File: src/rtl/log_fifo_arbiter_pkg.sv
// Shared types and helpers for the log FIFO arbiter and its per-source buffers.
package log_fifo_arbiter_pkg;

    typedef enum logic {IDLE, LOCKED} arb_state_e;

    // A popped newline ends the owner's line and releases the lock.
    localparam logic [7:0] NEWLINE_CHAR = 8'h0A;

    // Index width for n items, never narrower than one bit.
    function automatic int unsigned idx_w(input int unsigned n);
        return (n > 1) ? $clog2(n) : 1;
    endfunction

endpackage

File: src/rtl/log_arb_req_buf.sv
// One source's skid buffer: circular store with wrap-bit pointers plus a
// saturating counter of characters dropped on overflow.
module log_arb_req_buf
    import log_fifo_arbiter_pkg::*;
#(
    parameter int unsigned DEPTH  = 4,
    parameter int unsigned CHAR_W = 8,
    parameter int unsigned CNT_W  = 16
) (
    input  logic              clk,
    input  logic              rst,
    input  logic              push,
    input  logic [CHAR_W-1:0] push_char,
    input  logic              pop,
    input  logic              drop_clr,
    output logic [CHAR_W-1:0] head,
    output logic              empty,
    output logic              push_ok,
    output logic [CNT_W-1:0]  drop_count
);
    localparam int unsigned PTR_W   = idx_w(DEPTH);
    localparam logic [PTR_W:0] PTR_ONE = 1;
    localparam logic [CNT_W-1:0] CNT_ONE = 1;

    logic [PTR_W:0]    wr_ptr_q, rd_ptr_q;
    logic [CHAR_W-1:0] mem_q [DEPTH];
    logic [CNT_W-1:0]  drop_cnt_q;
    logic              full, pop_ok, drop;

    assign empty   = (wr_ptr_q == rd_ptr_q);
    assign full    = (wr_ptr_q[PTR_W] != rd_ptr_q[PTR_W]) &&
                     (wr_ptr_q[PTR_W-1:0] == rd_ptr_q[PTR_W-1:0]);
    assign pop_ok  = pop & ~empty;
    // A pop in the same cycle frees the slot, so a full buffer still accepts.
    assign push_ok = push & (~full | pop_ok);
    assign drop    = push & full & ~pop_ok;
    assign head    = mem_q[rd_ptr_q[PTR_W-1:0]];
    assign drop_count = drop_cnt_q;

    // Pointer update; reset empties the buffer without touching storage.
    always_ff @(posedge clk or posedge rst) begin
        if (rst) begin
            wr_ptr_q <= '0;
            rd_ptr_q <= '0;
        end else begin
            if (push_ok) wr_ptr_q <= wr_ptr_q + PTR_ONE;
            if (pop_ok)  rd_ptr_q <= rd_ptr_q + PTR_ONE;
        end
    end

    // Character storage, written on accepted pushes only.
    always_ff @(posedge clk) begin
        if (push_ok) mem_q[wr_ptr_q[PTR_W-1:0]] <= push_char;
    end

    // Saturating drop counter; a clear coinciding with a drop loads one.
    always_ff @(posedge clk or posedge rst) begin
        if (rst) begin
            drop_cnt_q <= '0;
        end else if (drop_clr) begin
            drop_cnt_q <= drop ? CNT_ONE : '0;
        end else if (drop && (drop_cnt_q != '1)) begin
            drop_cnt_q <= drop_cnt_q + CNT_ONE;
        end
    end

endmodule

File: src/rtl/log_fifo_arbiter.sv
// Shares the log FIFO write port between NUM_REQ character sources. The grant
// is held for a whole line so lines from different sources never interleave.
module log_fifo_arbiter
    import log_fifo_arbiter_pkg::*;
#(
    parameter int unsigned NUM_REQ      = 2,
    parameter int unsigned BUF_DEPTH    = 4,
    parameter int unsigned CHAR_W       = 8,
    parameter int unsigned DROP_CNT_W   = 16,
    parameter int unsigned LOCK_TIMEOUT = 64
) (
    input  logic                           clk,
    input  logic                           rst,
    input  logic                           enable,
    input  logic [NUM_REQ-1:0]             req_wr_en,
    input  logic [NUM_REQ*CHAR_W-1:0]      req_char,
    input  logic                           fifo_full,
    output logic                           fifo_wr_en,
    output logic [CHAR_W-1:0]              fifo_din,
    output logic                           grant_valid,
    output logic [$clog2(NUM_REQ)-1:0]     grant_idx,
    output logic [NUM_REQ-1:0]             buf_empty,
    input  logic                           drop_clr,
    output logic [NUM_REQ*DROP_CNT_W-1:0]  drop_count
);
    localparam int unsigned IDX_W  = idx_w(NUM_REQ);
    localparam int unsigned IDLE_W = idx_w(LOCK_TIMEOUT + 1);
    localparam logic [IDLE_W-1:0] IDLE_ONE = 1;

    arb_state_e        state_q;
    logic [IDX_W-1:0]  owner_q, next_owner, hi_idx, lo_idx;
    logic [IDLE_W-1:0] idle_cnt_q;
    logic              hi_found, lo_found, owner_active;
    logic [CHAR_W-1:0] head [NUM_REQ];
    logic [CHAR_W-1:0] owner_head;
    logic [NUM_REQ-1:0] push_ok, pop;

    for (genvar g = 0; g < NUM_REQ; g++) begin : g_buf
        assign pop[g] = fifo_wr_en && (owner_q == IDX_W'(g));

        log_arb_req_buf #(
            .DEPTH  (BUF_DEPTH),
            .CHAR_W (CHAR_W),
            .CNT_W  (DROP_CNT_W)
        ) u_buf (
            .clk        (clk),
            .rst        (rst),
            .push       (req_wr_en[g]),
            .push_char  (req_char[g*CHAR_W +: CHAR_W]),
            .pop        (pop[g]),
            .drop_clr   (drop_clr),
            .head       (head[g]),
            .empty      (buf_empty[g]),
            .push_ok    (push_ok[g]),
            .drop_count (drop_count[g*DROP_CNT_W +: DROP_CNT_W])
        );
    end

    assign owner_head   = head[owner_q];
    assign grant_valid  = (state_q == LOCKED);
    assign grant_idx    = owner_q;
    assign fifo_wr_en   = grant_valid & enable & ~fifo_full & ~buf_empty[owner_q];
    assign fifo_din     = grant_valid ? owner_head : '0;
    assign owner_active = push_ok[owner_q] | fifo_wr_en;

    // Round-robin pick: first non-empty source above the last owner, else wrap.
    always_comb begin
        hi_found = 1'b0;
        lo_found = 1'b0;
        hi_idx   = '0;
        lo_idx   = '0;
        for (int i = 0; i < NUM_REQ; i++) begin
            if (!buf_empty[i]) begin
                if (i > int'(owner_q)) begin
                    if (!hi_found) begin
                        hi_found = 1'b1;
                        hi_idx   = IDX_W'(i);
                    end
                end else if (!lo_found) begin
                    lo_found = 1'b1;
                    lo_idx   = IDX_W'(i);
                end
            end
        end
        next_owner = hi_found ? hi_idx : lo_idx;
    end

    // Grant FSM: lock on a source, release on newline, timeout or disable.
    always_ff @(posedge clk or posedge rst) begin
        if (rst) begin
            state_q    <= IDLE;
            owner_q    <= IDX_W'(NUM_REQ - 1);
            idle_cnt_q <= '0;
        end else begin
            unique case (state_q)
                IDLE: begin
                    if (enable && !(&buf_empty)) begin
                        state_q    <= LOCKED;
                        owner_q    <= next_owner;
                        idle_cnt_q <= '0;
                    end
                end
                LOCKED: begin
                    if (!enable) begin
                        state_q <= IDLE;
                    end else if (fifo_wr_en && (owner_head == CHAR_W'(NEWLINE_CHAR))) begin
                        state_q <= IDLE;
                    end else if (owner_active) begin
                        idle_cnt_q <= '0;
                    end else if (buf_empty[owner_q]) begin
                        // Release on the cycle the count reaches LOCK_TIMEOUT.
                        if (idle_cnt_q == IDLE_W'(LOCK_TIMEOUT - 1)) state_q <= IDLE;
                        idle_cnt_q <= idle_cnt_q + IDLE_ONE;
                    end
                end
                default: state_q <= IDLE;
            endcase
        end
    end

endmodule

File: config.mk
export PLATFORM = asap7
export DESIGN_NAME = log_fifo_arbiter
export DESIGN_NICKNAME = d
export VERILOG_FILES = /design/src/rtl/log_fifo_arbiter_pkg.sv /design/src/rtl/log_arb_req_buf.sv /design/src/rtl/log_fifo_arbiter.sv
export SDC_FILE = /design/constraint.sdc
export NUM_CORES = 1
export LEC_CHECK = 0
export BUFFER_PORTS_ARGS = -buffer_cell BUFx2_ASAP7_75t_R
export CAP_MARGIN = 40
export CORE_ASPECT_RATIO = 0.9
export CORE_UTILIZATION = 40
export CORNER = TC
export DETAILED_ROUTE_END_ITERATION = 16
export PLACE_DENSITY = 0.63
export SLEW_MARGIN = 20
export SYNTH_ARGS = -nofsm -noshare
export SYNTH_HDL_FRONTEND = slang
export SYNTH_HIERARCHICAL = 1
export SYNTH_MINIMUM_KEEP_SIZE = 0
export SYNTH_SLANG_ARGS = --single-unit
File: constraint.sdc
# times in ps, capacitances in fF
create_clock -name clk -period 610 [get_ports clk]
set_input_delay 30.5 -clock clk [delete_from_list [all_inputs] [get_ports clk]]
set_output_delay 30.5 -clock clk [all_outputs]
set_load 0.5 [all_outputs]
==> results by group, run 1 <==
Status
  – Status: completed

STA
  – Final hold violation count: 0
  – Final setup violation count: 0
  – Slew headroom: 39.96%
  – Final WS setup: 105.9 ps
  – Worst Skew: 8.972 ps
  – Fin crit share: 82.64%
  – Slew Viols, Final: 0
  – Actual transition at the worst max-transition pin: 192.1 ps
  – Time the worst path needs with I/O delays and setup: 504.1 ps
  – Setup Total Neg Slack: 0 ps
  – Setup repair after global routing missed its margin: no
  – Max Clock Freq: 1984 MHz

Worst setup path
  – Worst path cell trace: XNOR2x2 > AND3x1 > INVx1 > OA21x2 > AND3x1 > OR4x1 > NAND2x1 > INVx1 > AND2x2 > AO21x1 > AOI211x1 > OA21x2 > AO22x2
  – CP max-delay cell: DFFASRHQNx1
  – Worst setup SP type: flop
  – Worst Path Arrival: 567 ps
  – CP Class: reg -> reg
  – CP Buf/Inv Count: 2
  – CP Data Required Time: 673 ps
  – CP peak stage delay: 80 ps
  – R2R Setup Slk: 106 ps
  – Crit path capture type: flop
  – Crit path max fanout: 8
  – Critical path's top delay family: compound AO/OA/AOI/OAI gates

Floorplan
  – Total die area: 294.2 um^2
  – Die span in x: 17.97 um
  – Num ports: 68
  – Core Region: 223.7 um^2
  – Starting Density: 41.06%
  – Die Ht: 16.37 um
  – Core Rows: 52

Clock network
  – Clock transition at path regs: 17 ps
  – Clock Tree Buf Depth: 2
  – Clock Tree Root: BUFx4
  – CTS tree: done
  – PostCTS Resize Cnt: 0
  – Sink Count: 117
  – CTS Buf Count: 17
  – H-tree depth: 4
  – Hold Buf Count CTS: 38
  – Setup bufs post-CTS: 0
  – Latest clock arrival within the worst-skew pair: 87 ps

GRT
  – Vias in the first global route: 5,813
  – First-pass GRT wire length: 2730 um
  – Total Routing Usage GR: 7.100%
  – Largest net degree at the start of global routing: 36
  – Total gr overflow: 0

Placed design
  – Placed Instances: 896
  – Number of port buffers: 67
  – Hpwl dp: 1151 um
  – Setup Slack @ Placement: 116.0 ps
  – Placer Congestion: 0.5607

Logic synthesis
  – Synth area leaders: DFFASRHQNx1 (22%), DFFHQNx1 (20%), AO21x1 (12%)
  – Post-Syn Area: 91.83 um^2
  – Yosys warnings: 34
  – Main synth FF type: DFFHQNx1
  – Synth Register Bits: 117
  – Avg Cell Area, Syn: 0.1291 um^2
  – Yosys cell types: 35
  – Sequential fraction of the synthesis area: 42.20%
  – Async SR Flop Fraction: 45.30%
  – Top cell type's share of synthesized area: 21.88%
  – Syn Inst Count: 711
  – Largest area contributor in the netlist: DFFASRHQNx1

Finish
  – Share of cells above drive strength 1: 30.30%
  – Fin cells: 972
  – Area delta synth->final: 18.69%
  – Filler instances: 1,213
  – Nets: 878
  – # diodes: 0

Route
  – ANT nets after route: 0
  – Drt wl/cell: 1.710 um
  – Post-DR vias/cell: 6.548
  – WL final: 1662 um
  – Via Count: 6,365
  – DR pass1 iterations: 3
  – DR iter-0 viols: 97
  – # DRC: 0

Power and ir drop
  – Pleak: 83.74 nW
  – Pwr Density: 11,260 nW/um^2
  – Worst IR drop on VDD: 3.183 mV

Min path
  – Hold Path Class: in -> reg

Flow run
  – Total of max-cap violations: 0
[logic make-up (layout without fill, tap and decap cells)]
family                    Yosys count  in the layout  synth area share [%]
AOI/OAI and AO/OA                 203            203                 22.50
xor gates and xnor gates           24             24                 4.192
buffers and inverters             139            246                 8.511
DFF                               117            117                 42.20
other                               3             53                0.1429
and+or+nand+nor                   225            225                 22.45
[where the power goes]
group	internal, mW	leakage (nW)	total, mW	switching, mW
combinational	0.278	52.3	0.526	0.248
sequential	0.339	22.7	0.411	0.0718
clock	0.177	8.71	0.290	0.114
[per-stage QoR]
step | area [um^2] | hold slack, ps | utilization (%) | power [mW]
after floorplan | 94.01 | 28.69 | - | 0.8961
after global placement | 98.81 | 57.39 | 44.18 | 0.9380
after global routing | 109.0 | 0.1167 | 48.73 | 1.277
after CTS | 108.5 | 1.620 | 48.53 | 1.235
final | 109.0 | 4.111 | 48.73 | 1.227
after detailed placement | 98.81 | 57.78 | 44.18 | 0.9392
[cells in the final DEF, fill, tap and decap left out, types with 2 or more instances in the layout]
cell,netlist,final
AO221x1,6,6
AOI21x1,7,7
DFFHQNx1,64,64
INVx1,98,98
XOR2x2,6,6
CKINVDCx5p33,0,4
NOR2x1,97,97
AND4x1,9,9
AO21x1,124,124
BUFx10,0,16
INVx5,0,2
OR3x1,19,19
OR4x2,4,4
NAND2x1,24,24
AO22x2,6,6
INVx6,0,2
DFFASRHQNx1,53,53
XNOR2x2,18,18
INVx3,0,2
AND5x1,2,2
OR2x2,14,14
TIEHIx1,3,53
AND3x1,15,15
AOI211x1,8,8
NOR3x1,2,2
OA21x2,14,14
BUFx24,0,3
BUFx2,14,112
BUFx3,23,4
OAI21x1,10,10
OA211x2,26,26
AND2x2,23,23
OR4x1,12,12
[per-layer routing]
layer | track usage [%] | vias up | routed length (um)
M5 | 1.770 | 0 | 37
M1 | - | 2593 | -
M2 | 17.26 | 3473 | 750
M6 | 0 | 0 | 0
M3 | 13.09 | 255 | 754
M7 | 0 | - | 0
M4 | 2.772 | 44 | 119
[worst reg2reg max path, stage by stage, from the launching register on]
cell	delay [ps]
DFFASRHQNx1	80
XNOR2x2	40
AND3x1	41
INVx1	21
OA21x2	35
AND3x1	23
OR4x1	49
NAND2x1	24
INVx1	10
AND2x2	21
AO21x1	27
AOI211x1	41
OA21x2	43
AO22x2	27
[worst paths after layout]
path	start	to	depth (start not counted)
setup / recovery	g_buf[1].u_buf/wr_ptr_q[1]$_DFFE_PP0P_	idle_cnt_q[3]$_DFFE_PP0P_	13
hold / removal	req_char[3]	g_buf[0].u_buf/mem_q[0][3]$_DFFE_PP_	4
setup reg to reg	g_buf[1].u_buf/wr_ptr_q[1]$_DFFE_PP0P_	idle_cnt_q[3]$_DFFE_PP0P_	13
hold reg to reg	g_buf[1].u_buf/drop_count[15]$_DFFE_PP0P_	g_buf[1].u_buf/drop_count[15]$_DFFE_PP0P_	1
max in group asynchronous	rst	grant_idx$_DFFE_PP1P_	5
min in group asynchronous	rst	idle_cnt_q[5]$_DFFE_PP0P_	5
[flip-flops by register name, indices dropped and copies added (netlist names)]
| signal | count |
|---|---|
| g_buf.u_buf/drop_count | 32 |
| grant_valid | 1 |
| grant_idx | 1 |
| g_buf.u_buf/rd_ptr_q | 6 |
| g_buf.u_buf/wr_ptr_q | 6 |
| idle_cnt_q | 7 |
| g_buf.u_buf/mem_q | 64 |
[cell usage after synthesis, types with 7 or more instances]
cell / number
AO21x1: 124
OR2x2: 14
OR3x1: 19
AOI211x1: 8
DFFASRHQNx1: 53
NOR2x1: 97
OA211x2: 26
DFFHQNx1: 64
BUFx2: 14
OR4x1: 12
AND3x1: 15
BUFx3: 23
AND2x2: 23
INVx1: 98
OAI21x1: 10
OA21x2: 14
AOI21x1: 7
NAND2x1: 24
AND4x1: 9
XNOR2x2: 18
[final cells by class]
type                    count  area [um^2]  area share [%]
clock inverters            11        2.216           2.033
tie cells                  53        2.318           2.127
multi-input cells         452        45.13           41.40
repair buffers            115        8.442           7.746
flip-flops and latches    117        38.75           35.56
clock buffers              21        4.753           4.361
inverters                  99        4.345           3.987
well taps                 104        3.033           2.783
(Power assumes the default switching activity.)
==> run 2, diff against run 1 <==
--- a/config.mk
+++ b/config.mk
@@ -11,7 +11,7 @@
 export CORE_UTILIZATION = 40
 export CORNER = TC
 export DETAILED_ROUTE_END_ITERATION = 16
-export PLACE_DENSITY = 0.63
+export PLACE_DENSITY = 0.66
 export SLEW_MARGIN = 20
 export SYNTH_ARGS = -nofsm -noshare
 export SYNTH_HDL_FRONTEND = slang
==> constraint.sdc (replaced) <==
# times in ps, capacitances in fF
create_clock -name clk -period 430 [get_ports clk]
set_input_delay 21.5 -clock clk [delete_from_list [all_inputs] [get_ports clk]]
set_output_delay 21.5 -clock clk [all_outputs]
set_load 0.5 [all_outputs]
==> results by group, run 2 (same netlist as run 1, synthesis figures left out) <==
Status
  – Status: completed

Floorplan
  – Core Rows: 52 (unchanged)
  – Core Region: 223.7 um^2 (unchanged)
  – Num ports: 68 (unchanged)
  – Die span in x: 17.97 um (unchanged)
  – Starting Density: 41.06% (unchanged)
  – Die Ht: 16.37 um (unchanged)
  – Total die area: 294.2 um^2 (unchanged)

Clock network
  – Latest clock arrival within the worst-skew pair: 86 ps (about the same)
  – Sink Count: 117 (unchanged)
  – H-tree depth: 4 (unchanged)
  – Clock transition at path regs: 15 ps (-2 ps)
  – CTS tree: done
  – CTS Buf Count: 17 (unchanged)
  – Clock Tree Root: BUFx4
  – Clock Tree Buf Depth: 2 (unchanged)

Route
  – DR pass1 iterations: 3 (unchanged)
  – # DRC: 0 (unchanged)
  – Post-DR vias/cell: 6.439 (-1.7%)
  – DR iter-0 viols: 199 (+110%)
  – WL final: 1735 um (+4.4%)
  – ANT nets after route: 0 (unchanged)
  – Drt wl/cell: 1.684 um (-1.5%)
  – Via Count: 6,632 (+4.2%)

Power and ir drop
  – Pleak: 89.06 nW (+6.3%)
  – Net Switching: 0.6306 mW (+45%)
  – Switch share: 35.09% (-0.26 points)
  – Power share of the sequential group: 31.6% (-1.9 points)
  – Internal: 1.166 mW (+47%)
  – Pwr Density: 15,950 nW/um^2 (+42%)
  – Worst IR drop on VDD: 4.589 mV (+44%)
  – Clock share of power: 21.0% (-2.7 points)
  – Logic pwr share: 47.5% (+4.6 points)

Placed design
  – Placer Congestion: 0.5456 (-2.7%)
  – Placed Area: 101.0 um^2 (+2.2%)
  – Placed Instances: 920 (+2.7%)
  – Number of port buffers: 67 (unchanged)
  – Hpwl dp: 1167 um (+1.3%)

STA
  – Time the worst path needs with I/O delays and setup: 423.8 ps (-80.36 ps)
  – Slew headroom: 38.63% (-1.3 points)
  – Actual transition at the worst max-transition pin: 196.4 ps (+4.252 ps)
  – Worst Skew: 8.484 ps (-0.4881 ps)
  – Final hold violation count: 0 (unchanged)
  – Setup repair after global routing missed its margin: yes
  – Max Clock Freq: 2360 MHz (+19%)
  – Slew Viols, Final: 0 (unchanged)
  – Fin crit share: 98.55% (+16 points)
  – Final setup violation count: 0 (unchanged)

Finish
  – Area of the multi-input gates: 45.26 um^2 (+0.29%)
  – Area delta synth->final: 22.71%
  – Nets: 937 (+6.7%)
  – # diodes: 0 (unchanged)
  – Share of cells above drive strength 1: 34.99% (+4.7 points)
  – Most frequent cells in the layout: BUFx2 (144), AO21x1 (124), INVx1 (97), NOR2x1 (97), DFFHQNx1 (64)
  – Register Area: 38.75 um^2 (unchanged)
  – Commonest non-fill, non-tap cell in the layout: BUFx2
  – Filler instances: 1,178 (-2.9%)
  – Fin cells: 1,030 (+6.0%)
  – Design area: 112.7 um^2 (+3.4%)
  – Largest register FFs: 64 (unchanged)

Worst setup path
  – Worst setup SP type: flop
  – Worst Path Arrival: 486 ps (-81 ps)
  – Worst R2R Start: g_buf[1].u_buf/rd_ptr_q[2]$_DFFE_PP0P_
  – Crit path max fanout: 8 (unchanged)
  – Crit path capture type: flop
  – CP Class: reg -> reg
  – CP Data Required Time: 492 ps (-181 ps)
  – Crit path from: g_buf[1].u_buf/rd_ptr_q[2]$_DFFE_PP0P_

GRT
  – Total Routing Usage GR: 7.315% (+0.21 points)
  – Total gr overflow: 0 (unchanged)
  – Largest net degree at the start of global routing: 36 (unchanged)
  – First-pass GRT wire length: 2820 um (+3.3%)
  – Vias in the first global route: 6,093 (+4.8%)

Min path
  – Hold Path Class: in -> reg
  – Hold Crit Start: req_wr_en[1]

Flow run
  – Total of max-cap violations: 0 (unchanged)
==> run 2: what timing repair did <==
action                     CTS  global route
pin swaps                    3             2
gates resized for setup      0             3
setup endpoints to repair    6             7
setup buffers                1             1
hold buffers                77             0
hold endpoints to repair   135             0
==> run 2: stage by stage <==
step / util (%) / setup slack [ps] / hold WS [ps] / total power [mW] / TNS, ps
2_1_floorplan: - / -30.34 / 19.69 / 1.275 / -204.7
3_3_place_gp: 45.15 / 8.099 / 47.80 / 1.377 / 0
3_5_place_dp: 45.15 / 3.346 / 47.88 / 1.378 / 0
4_1_cts: 50.27 / 1.819 / 3.019 / 1.795 / 0
5_1_grt: 50.38 / -6.610 / 2.372 / 1.866 / -35.27
6_report: 50.38 / 6.241 / 4.714 / 1.797 / 0
==> run 2: worst paths after layout <==
kind | endpoint | slack, ps | depth (start not counted)
worst min-delay path | g_buf[1].u_buf/wr_ptr_q[0]$_DFFE_PP0P_ | 5 | 4
min in group asynchronous | grant_idx$_DFFE_PP1P_ | 17 | 6
worst max register to register | idle_cnt_q[6]$_DFFE_PP0P_ | 6 | 13
worst min register to register | g_buf[0].u_buf/drop_count[15]$_DFFE_PP0P_ | 62 | 1
max in group asynchronous | g_buf[0].u_buf/wr_ptr_q[0]$_DFFE_PP0P_ | 345 | 5
worst max-delay path | idle_cnt_q[6]$_DFFE_PP0P_ | 6 | 13
==> run 2: cell type report <==
cell class / count / share of cell area [%]
Tie cell: 53 / 2.057
Clock inverter: 10 / 1.268
Clock buffer: 21 / 3.843
Sequential cell: 117 / 34.39
Inverter: 99 / 3.882
Timing Repair Buffer: 174 / 11.70
Multi-Input combinational cell: 452 / 40.17
Tap cell: 104 / 2.692
==> run 2: critical path, cell delays in order, from the launching register on <==
cell         delay, ps
DFFASRHQNx1         64
XNOR2x2             36
AND3x4              30
INVx3                8
OA21x2              24
AND3x1              20
OR4x1               39
NAND2x1             19
INVx1                9
AND2x2              21
AO21x1              26
AOI211x1            40
OA21x2              41
AO22x2              24
==> run 2: power groups by stage <==
stage / clock network, mW / logic, mW / registers (mW)
after floorplan: 0 / 0.698 / 0.578
after global placement: 0 / 0.802 / 0.575
after detailed placement: 0 / 0.801 / 0.576
after CTS: 0.381 / 0.846 / 0.568
after global routing: 0.391 / 0.900 / 0.574
final: 0.377 / 0.853 / 0.567
==> run 2: metal layers <==
metal,GRT usage [%],vias to the layer above,wire length [um]
M6,0,0,0
M2,17.68,3629,780
M4,2.587,35,117
M5,1.882,0,37
M1,-,2710,-
M3,13.74,258,798
M7,0,-,0
==> run 3, diff against run 2 <==
==> constraint.sdc (replaced) <==
# times in ps, capacitances in fF
create_clock -name clk -period 370 [get_ports clk]
set_input_delay 18.5 -clock clk [delete_from_list [all_inputs] [get_ports clk]]
set_output_delay 18.5 -clock clk [all_outputs]
set_load 0.5 [all_outputs]
==> results by group, run 3 (same netlist as run 1, synthesis figures left out) <==
Status
  – Status: finished with violations
  – Failing checks: setup timing

Worst setup path
  – Worst Setup EP: idle_cnt_q[4]$_DFFE_PP0P_
  – CP max-delay cell: DFFASRHQNx1
  – CP Buf/Inv Count: 2 (unchanged)
  – CP peak stage delay: 63 ps (about the same)
  – Crit path depth: 13 (unchanged)
  – Worst path cell trace: XNOR2x2 > AND3x4 > INVx3 > OA21x2 > AND3x1 > OR4x1 > NAND2x1 > INVx1 > AND2x2 > AO21x1 > AOI211x1 > OA21x2 > AO22x2
  – Worst setup SP type: flop
  – R2R Setup Slk: -52 ps (-58 ps)
  – Worst Path Arrival: 484 ps (-2 ps)
  – CP Data Required Time: 432 ps (-60 ps)
  – Reg2reg end: idle_cnt_q[4]$_DFFE_PP0P_
  – Crit path max fanout: 8 (unchanged)
  – CP Class: reg -> reg
  – Crit path from: g_buf[1].u_buf/rd_ptr_q[1]$_DFFE_PP0P_
  – Crit path capture type: flop
  – FF-to-FF path depth: 13 (unchanged)
  – Worst path most repeated cell: OA21x2
  – Worst R2R Start: g_buf[1].u_buf/rd_ptr_q[1]$_DFFE_PP0P_
  – Critical path's top delay family: compound AO/OA/AOI/OAI gates

Route
  – Drt wl/cell: 1.676 um (-0.50%)
  – Via Count: 6,719 (+1.3%)
  – DR pass1 iterations: 3 (unchanged)
  – Post-DR vias/cell: 6.345 (-1.5%)
  – WL final: 1775 um (+2.3%)
  – DR iter-0 viols: 172 (-14%)
  – ANT nets after route: 0 (unchanged)
  – # DRC: 0 (unchanged)

Placed design
  – Setup Slack @ Placement: -55.54 ps (-58.88 ps)
  – Placer Congestion: 0.5532 (+1.4%)
  – Number of port buffers: 67 (unchanged)
  – Placed Area: 103.4 um^2 (+2.4%)
  – Hpwl dp: 1205 um (+3.3%)

STA
  – Fin crit share: 113.9% (+15 points)
  – Final setup violation count: 37 (+37)
  – Slew headroom: 39.83% (+1.2 points)
  – Actual transition at the worst max-transition pin: 192.6 ps (-3.816 ps)
  – Final WS setup: -51.57 ps (-57.81 ps)
  – Slew Viols, Final: 0 (unchanged)
  – Setup repair after global routing missed its margin: yes
  – Final hold violation count: 0 (unchanged)
  – Time the worst path needs with I/O delays and setup: 421.6 ps (-2.192 ps)
  – Max Clock Freq: 2372 MHz (+0.52%)
  – Setup Total Neg Slack: -625.9 ps (-625.9 ps)
  – Worst Skew: 6.051 ps (-2.433 ps)

Floorplan
  – Core Region: 223.7 um^2 (unchanged)
  – Die Ht: 16.37 um (unchanged)
  – Starting Density: 41.06% (unchanged)
  – Die span in x: 17.97 um (unchanged)
  – Num ports: 68 (unchanged)
  – Core Rows: 52 (unchanged)
  – Total die area: 294.2 um^2 (unchanged)

Finish
  – Share of cells above drive strength 1: 38.32% (+3.3 points)
  – Post-layout util: 52.50% (+2.1 points)
  – Design area: 117.4 um^2 (+4.2%)
  – Commonest non-fill, non-tap cell in the layout: BUFx2
  – Area delta synth->final: 27.87%
  – Largest register FFs: 64 (unchanged)
  – # diodes: 0 (unchanged)
  – Nets: 965 (+3.0%)
  – Most frequent cells in the layout: BUFx2 (135), AO21x1 (124), INVx1 (95), NOR2x1 (86), DFFHQNx1 (64)

GRT
  – Largest net degree at the start of global routing: 36 (unchanged)
  – First-pass GRT wire length: 2825 um (+0.18%)
  – Total Routing Usage GR: 7.307% (-0.0079 points)
  – Total gr overflow: 0 (unchanged)
  – Vias in the first global route: 6,085 (-0.13%)

Flow run
  – Total of max-cap violations: 0 (unchanged)

Clock network
  – Clock Tree Buf Depth: 2 (unchanged)
  – H-tree depth: 4 (unchanged)
  – Clock transition at path regs: 15 ps (about the same)
  – CTS Buf Count: 17 (unchanged)
  – Latest clock arrival within the worst-skew pair: 83 ps (-3 ps)
  – Clock Tree Root: BUFx4
  – CTS tree: done
  – Sink Count: 117 (unchanged)

Power and ir drop
  – Total power: 2.197 mW (+22%)
  – Worst IR drop on VDD: 5.102 mV (+11%)
  – Pleak: 97.82 nW (+9.8%)
  – Pwr Density: 18,710 nW/um^2 (+17%)

Min path
  – Hold Path Class: in -> reg
  – Hold Crit Start: drop_clr
==> run 3: per-stage QoR <==
step / instances / hold WS (ps)
floorplan: 761 / 16.69
global placement: 937 / 44.50
detailed placement: 937 / 44.24
CTS: 1038 / 4.798
global route: 1059 / 2.590
finish: 1059 / 7.202
==> run 3: layout make-up <==
type                       count  area [um^2]
clock buffer                  21        4.432
clock inverter                11        1.458
fill                        1183        106.2
inverter                      99        4.403
multi-input combinational    454        46.39
sequential                   117        38.75
tap                          104        3.033
tie                           53        2.318
timing repair buffer         200        16.62
==> run 3: worst min-delay path by stage <==
stage	end	slack [ps]	depth (start not counted)
floorplan	grant_valid$_DFF_PP0_	17	1
global placement	idle_cnt_q[2]$_DFFE_PP0P_	44	2
detailed placement	idle_cnt_q[2]$_DFFE_PP0P_	44	2
CTS	g_buf[0].u_buf/wr_ptr_q[1]$_DFFE_PP0P_	5	4
global route	g_buf[0].u_buf/wr_ptr_q[1]$_DFFE_PP0P_	3	4
finish	g_buf[1].u_buf/drop_count[0]$_DFFE_PP0P_	7	5
==> run 3: power breakdown <==
| part | switching [mW] | internal, mW | leakage, nW | total [mW] |
|---|---|---|---|---|
| Sequential | 0.108 | 0.559 | 22.7 | 0.667 |
| Combinational | 0.480 | 0.605 | 67.2 | 1.08 |
| Clock | 0.180 | 0.266 | 7.92 | 0.446 |
==> run 3: worst reg2reg max path, stage delays in order, from the launching register on <==
cell and delay, ps:
DFFASRHQNx1 63, XNOR2x2 36, AND3x4 30, INVx3 8, OA21x2 25, AND3x1 19
OR4x1 40, NAND2x1 18, INVx1 10, AND2x2 20, AO21x1 26, AOI211x1 41
OA21x2 42, AO22x2 24
==> run 3: what timing repair did <==
item                                   in CTS  in global routing
endpoints found under the hold margin     135                  0
gates resized for setup                    13                 12
setup endpoints to repair                  15                 37
setup buffers                               2                 17
cloned                                      0                  4
hold buffers                               67                  0
pin swaps                                   7                 11
==> run 3: layer usage <==
metal / wire length, um / vias up / track usage, %
M7: 0 / - / 0
M6: 0 / 0 / 0
M5: 39 / 0 / 1.798
M4: 132 / 46 / 2.427
M3: 830 / 261 / 13.96
M2: 773 / 3641 / 17.60
M1: - / 2771 / -
